File: config.mk
export PLATFORM = asap7
export DESIGN_NAME = irq_ctrl
export DESIGN_NICKNAME = d
export VERILOG_FILES = /design/src/rtl/irq_ctrl_pkg.sv /design/src/rtl/irq_sync_edge.sv /design/src/rtl/irq_ctrl.sv
export SDC_FILE = /design/constraint.sdc
export NUM_CORES = 1
export LEC_CHECK = 0
export BUFFER_PORTS_ARGS = -buffer_cell BUFx4_ASAP7_75t_R
export CORE_ASPECT_RATIO = 0.8
export CORE_UTILIZATION = 53
export CORNER = BC
export DETAILED_ROUTE_END_ITERATION = 6
export PLACE_DENSITY = 0.89
export SLEW_MARGIN = 20
export SYNTH_ARGS = -nofsm -noshare
export SYNTH_HDL_FRONTEND = slang
export SYNTH_SLANG_ARGS = --single-unit
File: constraint.sdc
# times in ps, capacitances in fF
create_clock -name clk -period 280 [get_ports clk]
set_input_delay 56 -clock clk [delete_from_list [all_inputs] [get_ports clk]]
set_output_delay 56 -clock clk [all_outputs]
set_load 2 [all_outputs]
File: src/rtl/irq_ctrl_pkg.sv
// irq_ctrl_pkg: shared constants and types for the interrupt controller.
//   NUM_IRQ      - number of interrupt lines
//   OFF_*        - register offsets from BASE_ADDR
//   irq_state_t  - request/acknowledge sequencer states
//   prio_id()    - fixed-priority encoder, lowest index wins
package irq_ctrl_pkg;

  localparam int NUM_IRQ = 4;

  localparam logic [2:0] OFF_MASK = 3'd0;
  localparam logic [2:0] OFF_PEND = 3'd1;
  localparam logic [2:0] OFF_EDGE = 3'd2;
  localparam logic [2:0] OFF_STAT = 3'd3;
  localparam logic [2:0] OFF_VBLO = 3'd4;
  localparam logic [2:0] OFF_VBHI = 3'd5;

  typedef enum logic [1:0] {
    IDLE = 2'd0,
    REQ  = 2'd1,
    ACK  = 2'd2
  } irq_state_t;

  function automatic logic [1:0] prio_id(input logic [NUM_IRQ-1:0] c);
    logic [1:0] r;
    r = '0;
    // Walk downward so the lowest set index is the last assignment.
    for (int i = NUM_IRQ - 1; i >= 0; i--)
      if (c[i]) r = 2'(i);
    return r;
  endfunction

endpackage

File: src/rtl/irq_sync_edge.sv
// irq_sync_edge: 2-flop synchronizer for one asynchronous interrupt line,
// plus rising-edge detect on the synchronized level.
//   clk, reset (async, active low)
//   d      - raw asynchronous input
//   level  - synchronized level
//   rise   - one-cycle pulse in the cycle level first reads 1
module irq_sync_edge (
  input  logic clk,
  input  logic reset,
  input  logic d,
  output logic level,
  output logic rise
);

  logic s1_q, s2_q, prev_q;

  always_ff @(posedge clk or negedge reset) begin
    if (!reset) begin
      s1_q   <= 1'b0;
      s2_q   <= 1'b0;
      prev_q <= 1'b0;
    end else begin
      s1_q   <= d;
      s2_q   <= s1_q;
      prev_q <= s2_q;
    end
  end

  assign level = s2_q;
  assign rise  = s2_q & ~prev_q;

endmodule

File: src/rtl/irq_ctrl.sv
// irq_ctrl: four-line interrupt controller.
// Synchronizes irq_in, latches pending bits, picks the lowest enabled
// pending line, presents irq_req + irq_vector to the CPU and sequences
// the irq_ack / irq_clr handshake.
// Ports:
//   clk, reset (async, active low)
//   irq_in[3:0]     peripheral lines (async)
//   irq_clr[3:0]    one-cycle clear pulse to the serviced peripheral
//   bus_addr/wdata/we/re, bus_rdata (registered) - byte register file
//   irq_req, irq_vector, irq_ack - CPU handshake
// Registers at BASE_ADDR+: 0 MASK, 1 PEND (W1C), 2 EDGE, 3 STAT,
// 4/5 VBASE_LO/HI when IRQ_CTRL_VBASE_EN is defined (otherwise read 0).
module irq_ctrl
  import irq_ctrl_pkg::*;
#(
  parameter logic [15:0] BASE_ADDR        = 16'h1010,
  parameter logic [15:0] VEC_BASE_DEFAULT = 16'h0008,
  parameter int unsigned VEC_STRIDE       = 4
) (
  input  logic               clk,
  input  logic               reset,
  input  logic [NUM_IRQ-1:0] irq_in,
  output logic [NUM_IRQ-1:0] irq_clr,
  input  logic [15:0]        bus_addr,
  input  logic [7:0]         bus_wdata,
  input  logic               bus_we,
  input  logic               bus_re,
  output logic [7:0]         bus_rdata,
  output logic               irq_req,
  output logic [15:0]        irq_vector,
  input  logic               irq_ack
);

  localparam int unsigned STRIDE_SH = $clog2(VEC_STRIDE);

  logic [NUM_IRQ-1:0] lvl, rise, set, cand, w1c, clr_ack, pend_d, mask_d;
  logic [NUM_IRQ-1:0] mask_q, pend_q, edge_q;
  irq_state_t         state_q, state_d;
  logic [1:0]         id_q, id_d;
  logic [15:0]        vec_q, vec_d, vbase, off;
  logic               hit, wr;
  logic [7:0]         rd_val, rdata_q;
  logic               unused_wdata;

  for (genvar g = 0; g < NUM_IRQ; g++) begin : g_sync
    irq_sync_edge u_sync (
      .clk   (clk),
      .reset (reset),
      .d     (irq_in[g]),
      .level (lvl[g]),
      .rise  (rise[g])
    );
  end

  // Wrapping subtract: anything below BASE_ADDR lands far above 5.
  assign off = bus_addr - BASE_ADDR;
  assign hit = off < 16'd6;
  assign wr  = bus_we & hit;

  assign set     = (edge_q & rise) | (~edge_q & lvl);
  assign clr_ack = (state_q == ACK) ? NUM_IRQ'(1 << id_q) : '0;
  assign w1c     = (wr && off[2:0] == OFF_PEND) ? bus_wdata[NUM_IRQ-1:0] : '0;
  // Hardware set takes precedence over any clear in the same cycle.
  assign pend_d  = (pend_q & ~(w1c | clr_ack)) | set;
  assign mask_d  = (wr && off[2:0] == OFF_MASK) ? bus_wdata[NUM_IRQ-1:0] : mask_q;
  assign cand    = pend_q & mask_q;

  assign unused_wdata = ^bus_wdata[7:NUM_IRQ];

`ifdef IRQ_CTRL_VBASE_EN
  logic [15:0] vbase_q;
  always_ff @(posedge clk or negedge reset) begin
    if (!reset) vbase_q <= VEC_BASE_DEFAULT;
    else if (wr && off[2:0] == OFF_VBLO) vbase_q[7:0]  <= bus_wdata;
    else if (wr && off[2:0] == OFF_VBHI) vbase_q[15:8] <= bus_wdata;
  end
  assign vbase = vbase_q;
`else
  assign vbase = VEC_BASE_DEFAULT;
`endif

  always_comb begin
    state_d = state_q;
    id_d    = id_q;
    vec_d   = vec_q;
    unique case (state_q)
      IDLE: if (|cand) begin
        id_d    = prio_id(cand);
        vec_d   = vbase + ({14'd0, id_d} << STRIDE_SH);
        state_d = REQ;
      end
      // Ack beats a same-cycle software clear; otherwise a cleared
      // PEND/MASK bit (after hardware set wins) withdraws the request.
      REQ: if (irq_ack) state_d = ACK;
           else if (!(pend_d[id_q] & mask_d[id_q])) state_d = IDLE;
      ACK:     state_d = IDLE;
      default: state_d = IDLE;
    endcase
  end

  always_comb begin
    rd_val = '0;
    case (off[2:0])
      OFF_MASK: rd_val = 8'(mask_q);
      OFF_PEND: rd_val = 8'(pend_q);
      OFF_EDGE: rd_val = 8'(edge_q);
      OFF_STAT: rd_val = {irq_req, 5'd0, id_q};
`ifdef IRQ_CTRL_VBASE_EN
      OFF_VBLO: rd_val = vbase_q[7:0];
      OFF_VBHI: rd_val = vbase_q[15:8];
`endif
      default:  rd_val = '0;
    endcase
  end

  always_ff @(posedge clk or negedge reset) begin
    if (!reset) begin
      state_q <= IDLE;
      id_q    <= '0;
      vec_q   <= VEC_BASE_DEFAULT;
      mask_q  <= '0;
      pend_q  <= '0;
      edge_q  <= '0;
      rdata_q <= '0;
    end else begin
      state_q <= state_d;
      id_q    <= id_d;
      vec_q   <= vec_d;
      mask_q  <= mask_d;
      pend_q  <= pend_d;
      if (wr && off[2:0] == OFF_EDGE) edge_q <= bus_wdata[NUM_IRQ-1:0];
      if (bus_re) rdata_q <= hit ? rd_val : 8'h00;
    end
  end

  assign irq_req    = (state_q == REQ);
  assign irq_clr    = clr_ack;
  assign irq_vector = vec_q;
  assign bus_rdata  = rdata_q;

endmodule
-- Word-level counts from Yosys, hierarchy flattened
Index checks and enable logic that the tools add are counted.
- equal/unequal tests: 7
- order comparisons: 2
- muxes and demuxes: 19
- add/subtract/negate cells: 2
- reductions and logical operators: 8
- bitwise logic cells: 19
- shift operators: 1
- operator list (kind ; count):
    one-hot mux 8 bit (4 select lines) ; 1
    2-to-1 mux 2 bit ; 9
    AND 4 bit ; 4
    less-than comparator 16 x 3 -> 1 bit, second input constant ; 1
    subtractor 16 x 13 -> 16 bit, second input constant ; 1
    2-to-1 mux 4 bit ; 3
    bitwise OR 4 bit ; 3
    2-to-1 mux 8 bit ; 1
    inverter 4 bit ; 2
    AND 1 bit ; 6
    equality test 3 x 2 -> 1 bit, second input constant ; 2
    adder 4 x 4 -> 5 bit, first input constant ; 1
    binary-select mux 1 bit (select 2 bit) ; 2
    inverter 1 bit ; 4
    one-hot mux 2 bit (2 select lines) ; 1
    AND reduction 2 bit ; 2
    OR reduction 4 bit ; 1
    << shifter 1 x 2 -> 4 bit, first input constant ; 1
    equality test 3 x 1 -> 1 bit, second input constant ; 1
    logical AND 1 bit ; 3
    logical NOT 3 bit ; 1
    less-than comparator 2 x 3 -> 1 bit, second input constant ; 1
    != test 3 bit, second input constant ; 1
    equality test 2 x 1 -> 1 bit, second input constant ; 1
    4 further kinds ; 5
- bits in registers: 52
- output and inout bits: 29
- word-level logic and storage cells: 77
- input port bits: 33

-- Logic depth before layout (Yosys ltp)
Gate-level depths: netlist of the first run.
- depth in word-level cells: 15
- mapped depth: 9

-- Modules after synthesis
From an unflattened synthesis of the first run, not the netlist that was laid out.
- cell total of the unflattened synthesis: 227
- area total of the unflattened synthesis: 30.560 µm²
- modules (own cells, without submodules) (module ; sequential area each (µm²) ; area an instance (µm²) ; cells each ; instances):
    irq_ctrl ; 8.340 ; 24.786 ; 199 ; 1
    irq_sync_edge ; 1.137 ; 1.443 ; 7 ; 4

-- Least setup slack after synthesis of the first run
OpenSTA, ideal clock, no wires.
- path kind: input-to-reg
- start point: input bus_addr[1]
- end point: register state_q[0]
- setup time: 14.7 ps
- setup slack: 43.0 ps
- stages on the path: 9
- required time: 265.3 ps
- data arrival time: 222.3 ps
- path buffers: 2
- cell sequence: BUFx6f AND2x2 OR4x1 OR4x2 BUFx6f AND3x1 OR3x1 NOR3x1 OR3x1
- cells in the longest elaborated chain, start to end: 14
- elaborated cells on any way between the ends: 20
- classes of those cells: add/sub (1); order compare (1); eq/ne (2); mux (6); bitwise (6); reduce/logical (4)
- RTL lines (item ; RTL line ; RTL):
    from (decl) ; irq_ctrl.sv:24 ; input logic [15:0] bus_addr,
    subtractor 16 x 13 -> 16 bit * ; irq_ctrl.sv:56 ; assign off = bus_addr - BASE_ADDR;
    less-than comparator 16 x 3 -> 1 bit ; irq_ctrl.sv:57 ; assign hit = off < 16'd6;
    AND 1 bit ; irq_ctrl.sv:58 ; assign wr = bus_we & hit;
    logical AND 1 bit ; irq_ctrl.sv:62 ; assign w1c = (wr && off[2:0] == OFF_PEND) ? bus_wdata[NUM_IRQ-1:0] : '0;
    2-to-1 mux 4 bit ; irq_ctrl.sv:62 ;
    bitwise OR 4 bit ; irq_ctrl.sv:64 ; assign pend_d = (pend_q & ~(w1c | clr_ack)) | set;
    inverter 4 bit ; irq_ctrl.sv:64 ;
    AND 4 bit ; irq_ctrl.sv:64 ;
    bitwise OR 4 bit ; irq_ctrl.sv:64 ;
    binary-select mux 1 bit (select 2 bit) ; irq_ctrl.sv:95 ; else if (!(pend_d[id_q] & mask_d[id_q])) state_d = IDLE;
    2-to-1 mux 1 bit (not written as such) ; irq_ctrl.sv:95 ;
    AND 1 bit * ; irq_ctrl.sv:95 ;
    != test 3 bit (no line) * ; n/a ;
    AND reduction 2 bit (no line) * ; n/a ;
    to (signal assigned) ; irq_ctrl.sv:126 ; state_q <= state_d;
    to (decl) ; irq_ctrl.sv:38 ; irq_state_t state_q, state_d;
Mark *: on every way between the ends. The rest lies on a longest branch, timed or not. The select of a mux whose other input is x is not followed.
A chain may end at the register's enable or synchronous reset.

-- Final worst setup path of the first run
- start point: register id_q[0]
- end point: output irq_clr[1]
- cells in the longest elaborated chain, start to end: 2
- RTL lines (item ; RTL line ; RTL):
    from (decl) ; irq_ctrl.sv:39 ; logic [1:0] id_q, id_d;
    from (signal assigned) ; irq_ctrl.sv:127 ; id_q <= id_d;
    << shifter 1 x 2 -> 4 bit ; irq_ctrl.sv:61 ; assign clr_ack = (state_q == ACK) ? NUM_IRQ'(1 << id_q) : '0;
    2-to-1 mux 4 bit ; irq_ctrl.sv:61 ;
    to (decl) ; irq_ctrl.sv:23 ; output logic [NUM_IRQ-1:0] irq_clr,
Every way passes these cells.

==> results of run 1 <==
## worst max path at each step
stage | endpoint | slack (ps) | cells past startpoint
4_1_cts | irq_clr[1] | 36 | 3
6_report | irq_clr[1] | 34 | 3
3_5_place_dp | state_q[0] | 17 | 8
2_1_floorplan | state_q[0] | 43 | 9
5_1_grt | irq_clr[1] | 30 | 3
3_3_place_gp | state_q[0] | 20 | 8
## flip-flops by register name, indices dropped and copies added (netlist names)
register,flops
g_sync.u_sync.prev_q,4
state_q,2
pend_q,4
mask_q,4
g_sync.u_sync.s1_q,4
g_sync.u_sync.level,4
edge_q,4
id_q,2
bus_rdata,5
irq_vector,1
## synth_stat cells (2+ instances only)
library cell / number
AND2x2: 9
AND3x1: 7
AND5x1: 6
AO21x1: 9
AO221x1: 2
AOI21x1: 3
BUFx2: 21
BUFx6f: 2
DFFASRHQNx1: 34
INVx1: 34
NAND2x1: 18
NOR2x1: 7
OA211x2: 5
OA21x2: 12
OA22x2: 3
OAI21x1: 4
OAI22x1: 5
OR2x2: 5
OR3x1: 6
OR4x1: 9
## per-layer routing
| metal | vias up | wire length, um | share of wire (%) |
|---|---|---|---|
| M1 | 781 | - | - |
| M4 | 49 | 72 | 13 |
| M3 | 174 | 259 | 48 |
| M6 | 0 | 0 | 0 |
| M5 | 0 | 41 | 7.5 |
| M7 | - | 0 | 0 |
| M2 | 1104 | 172 | 32 |
## kinds of logic after synthesis
| family | after synthesis |
|---|---|
| and+or+nand+nor | 70 |
| other | 2 |
| AOI/OAI and AO/OA | 45 |
| DFF | 34 |
| buffers and inverters | 57 |
## worst max-delay path, stage by stage (launching register included)
cell	delay, ps
DFFASRHQNx1	62
INVx1	36
AND4x1	30
BUFx4	21
## metrics by stage
step,instance area (um2),hold WS (ps),setup slack (ps),total power [W],cells
after floorplan,30.1,30.2,43.1,0.000362,256
after global placement,33.9,31.1,20.2,0.000411,321
after detailed placement,33.9,31.7,17.3,0.000413,321
after CTS,34.7,18.3,36.3,0.000540,329
after global routing,34.7,16.3,29.8,0.000554,329
final,34.7,18.7,34.1,0.000539,329
## power groups by stage
stage	logic (W)	registers (W)	clock network (W)
finish	0.000201	0.000208	0.000130
global route	0.000209	0.000209	0.000136
CTS	0.000201	0.000207	0.000132
detailed placement	0.000200	0.000212	0
global placement	0.000199	0.000212	0
floorplan	0.000163	0.000199	0
## cell type report
class | instances | area, um2
fillers | 284 | 15.3
flip-flops and latches | 34 | 12.9
multi-input cells | 115 | 11.7
repair buffers | 42 | 4.27
tie cells | 50 | 2.19
inverters | 34 | 1.49
well taps | 46 | 1.34
clock buffers | 7 | 0.773
clock inverters | 1 | 0.0875
==> flow_metrics.py, run 1 <==
metrics = {
    "status": {
        "status": "complete, no violations",
    },
    "worst_setup_path": {
        "r2r-end": "state_q[0]",
        "rrSetupSlack_ps": 74,
        "crit_start": "id_q[0]",
        "end_kind": "output pin",
        "cp.required_ps": 224,
        "r2r_start": "id_q[0]",
        "critPathMaxFanout": 9,
        "ff2ff_path_depth": 6,
        "crit_type": "flip-flop to output pin",
        "cp_data_arrival_time_ps": 190,
        "cp-start-kind": "flip-flop",
    },
    "yosys": {
        "yosysSeqAreaShare_pct": 46.1,
        "ys_ff_latch": 34,
        "syn_area_um2": 28.0,
        "yosys.area.top_type_share_pct": 46.1,
        "yosys.area_share.simple_pct": 23.4,
        "ys_types": 27,
        "async_flop_share_pct": 100,
        "synth_comb_area_leader": "simple AND/OR/NAND/NOR gates",
        "synthAdderAreaFrac_pct": 0,
        "ys_warn_count": 1,
        "yosys.area.top_type": "DFFASRHQNx1",
        "synth_xor_area_share_pct": 0,
        "synth_flop_cell": "DFFASRHQNx1",
        "synth_compound_area_share_pct": 18.4,
        "synth_area_leaders": "DFFASRHQNx1 (46%), NAND2x1 (5.6%), BUFx2 (5.5%), INVx1 (5.3%), OA21x2 (4.4%)",
        "syn_area_per_cell_um2": 0.134,
        "synth_cells": 208,
    },
    "placed_design": {
        "place_congestion": 0.573,
        "place_hpwl_um": 438,
        "io_buffers": 41,
    },
    "clocking": {
        "htreeDepth": 2,
        "cts_buffer_depth": 2,
        "clock_latency_ps": 38,
        "tritoncts": "built",
        "cts-root-buf": "BUFx2",
        "cts_sinks": 34,
        "cts_resized": 0,
        "cts_setup_buffers": 0,
        "cts_hold_buf": 0,
        "numCtsBuffers": 5,
        "cts.clk_slew.worst_paths_ps": 24,
    },
    "floorplanning": {
        "die_x_um": 10.1,
        "rows": 23,
        "start_util_pct": 56.0,
        "num_io_pins": 62,
        "die_area_um2": 86.0,
        "die_h_um": 8.50,
        "core_area_um2": 50.0,
    },
    "sta": {
        "drv_slew": 0,
        "relSlewSlack_pct": 74.8,
        "fmax_ghz": 4.07,
        "clock_skew_ps": 3.02,
        "finalSetupTns_ps": 0,
        "timing.final.crit_share_pct": 87.8,
        "setup_violations": 0,
        "worst_pin_slew_ps": 80.6,
        "rsz0062_at_grt": "false",
        "finalHoldViolCount": 0,
        "post-route-min-period_ps": 246,
    },
    "min_path": {
        "hp-start": "irq_in[3]",
        "hold_path_depth": 1,
        "hp-class": "input pin to flip-flop",
        "holdPathEnd": "g_sync[3].u_sync.s1_q",
    },
    "detailed_routing": {
        "route.detailed.drc": 0,
        "drtAntennaViolNets": 0,
        "dr_total_vias": 2108,
        "wire_per_inst_um": 1.65,
        "firstDrtPassIters": 4,
        "viasPerCell": 6.41,
        "drt_iter0_markers": 39,
        "postRouteWirelength_um": 544,
    },
    "run": {
        "cap_violations": 0,
    },
    "power": {
        "power.internal_w": 0.000347,
        "p_clk_share_pct": 24.2,
        "pwr_density_cell_nw_per_um2": 15500,
        "switching_power_w": 0.000192,
        "p_comb_share_pct": 37.3,
        "p_sw_share_pct": 35.7,
        "p_leak_nw": 18.1,
        "peakVddDrop_v": 0.00609,
        "pwr-share-seq_pct": 38.5,
    },
    "global_routing": {
        "grtUsageTotal_pct": 8.26,
        "grt_max_degree": 35,
        "grt_pass1_wl_um": 877,
        "use_m3_pct": 16.3,
        "grt_pass1_vias": 2001,
        "busiest_layer": "M2",
        "gr-usage-m4_pct": 2.94,
        "grt.overflow.total": 0,
        "use_m2_pct": 17.1,
    },
    "final_layout": {
        "final_common_cell": "BUFx4",
        "final_cell_mix": "BUFx4 (41), INVx1 (34), DFFASRHQNx1 (34), TIEHIx1 (34), NAND2x1 (18)",
        "area_growth_pct": 24.1,
        "nets": 315,
        "fin_util_pct": 69.5,
        "layout-drive-gt1-share_pct": 30.0,
        "num_antenna_cells": 0,
    },
}
Note: power is estimated with default switching activity, not from simulation.
==> inputs of run 2 (changes only) <==
--- a/config.mk
+++ b/config.mk
@@ -6,7 +6,6 @@
 export NUM_CORES = 1
 export LEC_CHECK = 0
 export BUFFER_PORTS_ARGS = -buffer_cell BUFx4_ASAP7_75t_R
-export CORE_ASPECT_RATIO = 0.8
 export CORE_UTILIZATION = 53
 export CORNER = BC
 export DETAILED_ROUTE_END_ITERATION = 6
==> flow_metrics.py, run 2 (synthesis gave the netlist of run 1 again) <==
metrics = {
    "clocking": {
        "htreeDepth": 2,
        "cts_resized": 0,
        "cts_sinks": 34,
        "cts.clk_slew.worst_paths_ps": 25,
        "tritoncts": "built",
        "clock_latency_ps": 38,
        "numCtsBuffers": 5,
        "cts_hold_buf": 0,
        "cts-root-buf": "BUFx2",
        "cts_buffer_depth": 2,
        "cts_setup_buffers": 0,
    },
    "worst_setup_path": {
        "crit_type": "flip-flop to output pin",
        "r2r_start": "id_q[0]",
        "ff2ff_path_depth": 6,
        "worst_path_dominant_cell_family": "flip-flops",
        "critPathSlowestCell": "DFFASRHQNx1",
        "rrSetupSlack_ps": 75,
        "worstPathCellList": "INVx1, AND4x1, BUFx4",
        "cp_data_arrival_time_ps": 187,
        "end_kind": "output pin",
        "max_stage_delay_ps": 63,
        "cp.required_ps": 224,
        "critPathMaxFanout": 9,
        "cp-start-kind": "flip-flop",
        "crit_buf_inv": 2,
        "r2r-end": "state_q[0]",
    },
    "detailed_routing": {
        "route.detailed.drc": 0,
        "postRouteWirelength_um": 520,
        "viasPerCell": 6.05,
        "dr_total_vias": 2026,
        "drtAntennaViolNets": 0,
        "drt_iter0_markers": 73,
        "wire_per_inst_um": 1.55,
        "firstDrtPassIters": 3,
    },
    "final_layout": {
        "n_fill_cell": 281,
        "largest_register_ffs": 5,
        "area_growth_pct": 24.5,
        "stdcell_area_um2": 34.8,
        "final_cell_mix": "BUFx4 (41), INVx1 (34), DFFASRHQNx1 (34), TIEHIx1 (34), NAND2x1 (18)",
        "layout-drive-gt1-share_pct": 30.0,
        "final_common_cell": "BUFx4",
        "num_antenna_cells": 0,
        "fin_util_pct": 68.5,
        "nets": 315,
    },
    "min_path": {
        "holdPathEnd": "g_sync[2].u_sync.s1_q",
        "hp-start": "irq_in[2]",
        "hp-class": "input pin to flip-flop",
        "hold_path_depth": 1,
    },
    "power": {
        "peakVddDrop_v": 0.00383,
        "p_leak_nw": 18.0,
        "pwr_density_cell_nw_per_um2": 15200,
        "finalPower_w": 0.000527,
    },
    "floorplanning": {
        "die_h_um": 9.26,
        "rows": 26,
        "num_io_pins": 62,
        "die_x_um": 9.26,
        "core_area_um2": 50.8,
        "start_util_pct": 55.1,
        "die_area_um2": 85.8,
    },
    "global_routing": {
        "grtUsageTotal_pct": 7.66,
        "grt.overflow.total": 0,
        "grt_pass1_wl_um": 845,
        "grt_pass1_vias": 1961,
        "grt_max_degree": 35,
    },
    "sta": {
        "timing.final.crit_share_pct": 86.9,
        "relSlewSlack_pct": 80.0,
        "drv_slew": 0,
        "rsz0062_at_grt": "false",
        "setup_violations": 0,
        "finalSetupTns_ps": 0,
        "fmax_ghz": 4.11,
        "finalHoldViolCount": 0,
        "clock_skew_ps": 3.33,
        "post-route-min-period_ps": 243,
        "worst_pin_slew_ps": 64.0,
    },
    "placed_design": {
        "io_buffers": 41,
        "place_hpwl_um": 421,
        "place_congestion": 0.541,
        "detailed_place.area_um2": 34.0,
    },
    "status": {
        "status": "complete, no violations",
    },
    "run": {
        "cap_violations": 0,
    },
}
run 2: cell count changes in the layout (fill, tap and decap cells not counted):
cell	change
BUFx2	+1
BUFx8	-1
INVx4	-1
INVx5	+1
run 2: where the power goes:
part	leakage, nW	internal, W	switching, W	total, W
Clock	0.571	0.0000558	0.0000646	0.000120
Combinational	13.4	0.000101	0.0000984	0.000200
Sequential	4.06	0.000179	0.0000285	0.000208
Total	18.0	0.000336	0.000191	0.000527
run 2: worst max path at each step:
stage | endpoint | slack [ps] | depth (start not counted) | start
2_1_floorplan | state_q[0] | 43 | 9 | bus_addr[1]
3_3_place_gp | state_q[0] | 20 | 8 | bus_addr[15]
3_5_place_dp | state_q[0] | 19 | 8 | bus_addr[15]
4_1_cts | irq_clr[1] | 37 | 3 | id_q[0]
5_1_grt | irq_clr[1] | 30 | 3 | id_q[0]
6_report | irq_clr[1] | 37 | 3 | id_q[0]
run 2: per-stage QoR:
stage | setup WS [ps] | hold slack, ps | std cells
final | 36.7 | 18.9 | 335
after global routing | 29.8 | 15.7 | 335
after CTS | 37.1 | 18.0 | 335
after detailed placement | 18.5 | 31.4 | 327
after global placement | 19.9 | 30.9 | 327
after floorplan | 43.1 | 30.2 | 256
run 2: cell type report:
cell class                      instances  area (um2)  share of cell area (%)
Clock buffer                            7       0.671                    1.93
Inverter                               34        1.49                    4.27
Sequential cell                        34        12.9                    37.0
Tap cell                               52        1.52                    4.36
Clock inverter                          1       0.102                   0.293
Multi-Input combinational cell        115        11.7                    33.6
Tie cell                               50        2.19                    6.28
Timing Repair Buffer                   42        4.27                    12.3
run 2: layer usage:
layer  wire length, um  global-route usage (%)  vias to the layer above
M7                   0                       0                        -
M6                   0                       0                        0
M5                  36                    4.09                        0
M4                  60                    2.97                       39
M3                 248                    14.8                      157
M2                 174                    15.9                     1049
M1                   -                       -                      781
run 2: worst reg2reg max path, delay by kind of cell, from the launching register on:
kind / cells / stage delay, ps
compound gates: 2 / 36
simple gates: 3 / 70
buf+inv: 1 / 36
flops: 1 / 63
==> inputs of run 3 (changes only) <==
==> constraint.sdc (replaced) <==
# times in ps, capacitances in fF
create_clock -name clk -period 280 [get_ports clk]
set_input_delay 28 -clock clk [delete_from_list [all_inputs] [get_ports clk]]
set_output_delay 28 -clock clk [all_outputs]
set_load 2 [all_outputs]
==> flow_metrics.py, run 3 (synthesis gave the netlist of run 1 again) <==
metrics = {
    "clocking": {
        "numCtsBuffers": 5,
        "clock_latency_ps": 39,
        "cts_sinks": 34,
        "cts.clk_slew.worst_paths_ps": 28,
        "htreeDepth": 2,
        "cts-root-buf": "BUFx2",
        "cts_buffer_depth": 2,
        "tritoncts": "built",
        "cts_setup_buffers": 0,
    },
    "worst_setup_path": {
        "end_kind": "output pin",
        "cp_data_arrival_time_ps": 188,
        "critPathMaxFanout": 9,
        "cp-start-kind": "flip-flop",
        "crit_type": "flip-flop to output pin",
        "cp.required_ps": 252,
    },
    "status": {
        "status": "complete, no violations",
    },
    "detailed_routing": {
        "drt_iter0_markers": 50,
        "postRouteWirelength_um": 529,
        "wl_m2_um": 170,
        "viasPerCell": 6.00,
        "wl_m4_um": 67,
        "dr_total_vias": 2064,
        "wl_m3_um": 263,
        "wire_per_inst_um": 1.54,
        "drtAntennaViolNets": 0,
        "firstDrtPassIters": 4,
        "route.detailed.drc": 0,
    },
    "sta": {
        "rsz0062_at_grt": "false",
        "relSlewSlack_pct": 73.8,
        "drv_slew": 0,
        "post-route-min-period_ps": 216,
        "setup_violations": 0,
        "timing.final.crit_share_pct": 77.3,
        "finalHoldViolCount": 0,
        "worst_pin_slew_ps": 83.8,
        "clock_skew_ps": 4.09,
        "fmax_ghz": 4.62,
        "finalSetupTns_ps": 0,
    },
    "floorplanning": {
        "rows": 26,
        "num_io_pins": 62,
        "die_x_um": 9.26,
        "start_util_pct": 55.1,
        "die_h_um": 9.26,
        "core_area_um2": 50.8,
        "die_area_um2": 85.8,
    },
    "global_routing": {
        "grt_pass1_vias": 1939,
        "grt_max_degree": 35,
        "grt.overflow.total": 0,
        "grtUsageTotal_pct": 7.78,
        "grt_pass1_wl_um": 868,
    },
    "placed_design": {
        "io_buffers": 41,
        "place_inst": 326,
        "place_congestion": 0.540,
        "place_hpwl_um": 417,
    },
    "final_layout": {
        "layout-drive-gt1-share_pct": 32.2,
        "final_common_cell": "BUFx4",
        "final_cell_mix": "BUFx4 (41), INVx1 (34), DFFASRHQNx1 (34), TIEHIx1 (34), NAND2x1 (18)",
        "largest_register_ffs": 5,
        "num_antenna_cells": 0,
        "area_growth_pct": 26.2,
        "multi_input_area_um2": 11.7,
        "nets": 324,
        "n_fill_cell": 284,
        "instances_no_fill": 344,
        "regArea_um2": 12.9,
    },
    "power": {
        "peakVddDrop_v": 0.00324,
        "pwr_density_cell_nw_per_um2": 14500,
        "p_leak_nw": 18.2,
    },
    "min_path": {
        "hp-class": "input pin to async pin",
    },
    "run": {
        "cap_violations": 0,
    },
}
-- run 3: changes by cell type in the layout (fill, tap and decap cells not counted) --
cell	delta
BUFx2	+9
BUFx3	-1
BUFx12	-1
INVx3	+2
-- run 3: what timing repair did --
| action | 4_1_cts | 5_1_grt |
|---|---|---|
| resized for setup | 0 | 0 |
| endpoints found under the hold margin | 39 | 4 |
| hold buffers | 6 | 4 |
-- run 3: worst max-delay path: stages, from the launching register on --
cell         delay [ps]
DFFASRHQNx1          62
INVx1                35
AND4x1               30
BUFx4                21
-- run 3: final cells by class --
| class | instances | area share (%) |
|---|---|---|
| sequential | 34 | 36.5 |
| multi-input combinational | 115 | 33.1 |
| timing repair buffer | 51 | 13.9 |
| tie | 50 | 6.20 |
| tap | 52 | 4.30 |
| inverter | 34 | 4.21 |
| clock buffer | 5 | 1.03 |
| clock inverter | 3 | 0.702 |
-- run 3: worst paths after layout --
kind	startpoint	endpoint	slack, ps	cells past startpoint
min in group clk	irq_ack	state_q[1]	3	2
worst max register to register	id_q[0]	state_q[0]	74	6
worst max-delay path	id_q[0]	irq_clr[1]	64	3
worst min register to register	g_sync[0].u_sync.s1_q	g_sync[0].u_sync.level	32	1
worst min-delay path	reset	bus_rdata[1]	2	2
max in group asynchronous	reset	irq_vector[3]	226	2
-- run 3: metrics by stage --
stage | instance area (um2) | total power [W] | util, % | setup WS (ps) | hold WS, ps
5_1_grt | 35.3 | 0.000529 | 69.5 | 55.3 | 0.754
3_3_place_gp | 33.9 | 0.000409 | 66.8 | 47.2 | 30.9
2_1_floorplan | 30.1 | 0.000362 | - | 71.1 | 2.21
6_report | 35.3 | 0.000511 | 69.5 | 63.7 | 1.66
4_1_cts | 35.0 | 0.000511 | 68.9 | 64.2 | 1.22
3_5_place_dp | 33.9 | 0.000411 | 66.8 | 45.0 | 31.5
-- run 3: routing by layer --
metal / global-route usage, % / vias to the layer above / part of all wire, %
M1: - / 799 / -
M2: 16.7 / 1068 / 32
M3: 15.6 / 158 / 50
M4: 2.97 / 39 / 13
M5: 2.96 / 0 / 5.3
M6: 0 / 0 / 0
M7: 0 / - / 0
-- run 3: report_power, final --
part           leakage, nW  internal (W)  switching (W)
logic                 13.7      0.000103      0.0000985
clock network        0.397     0.0000313      0.0000702
registers             4.06      0.000179      0.0000286
total                 18.2      0.000314       0.000197
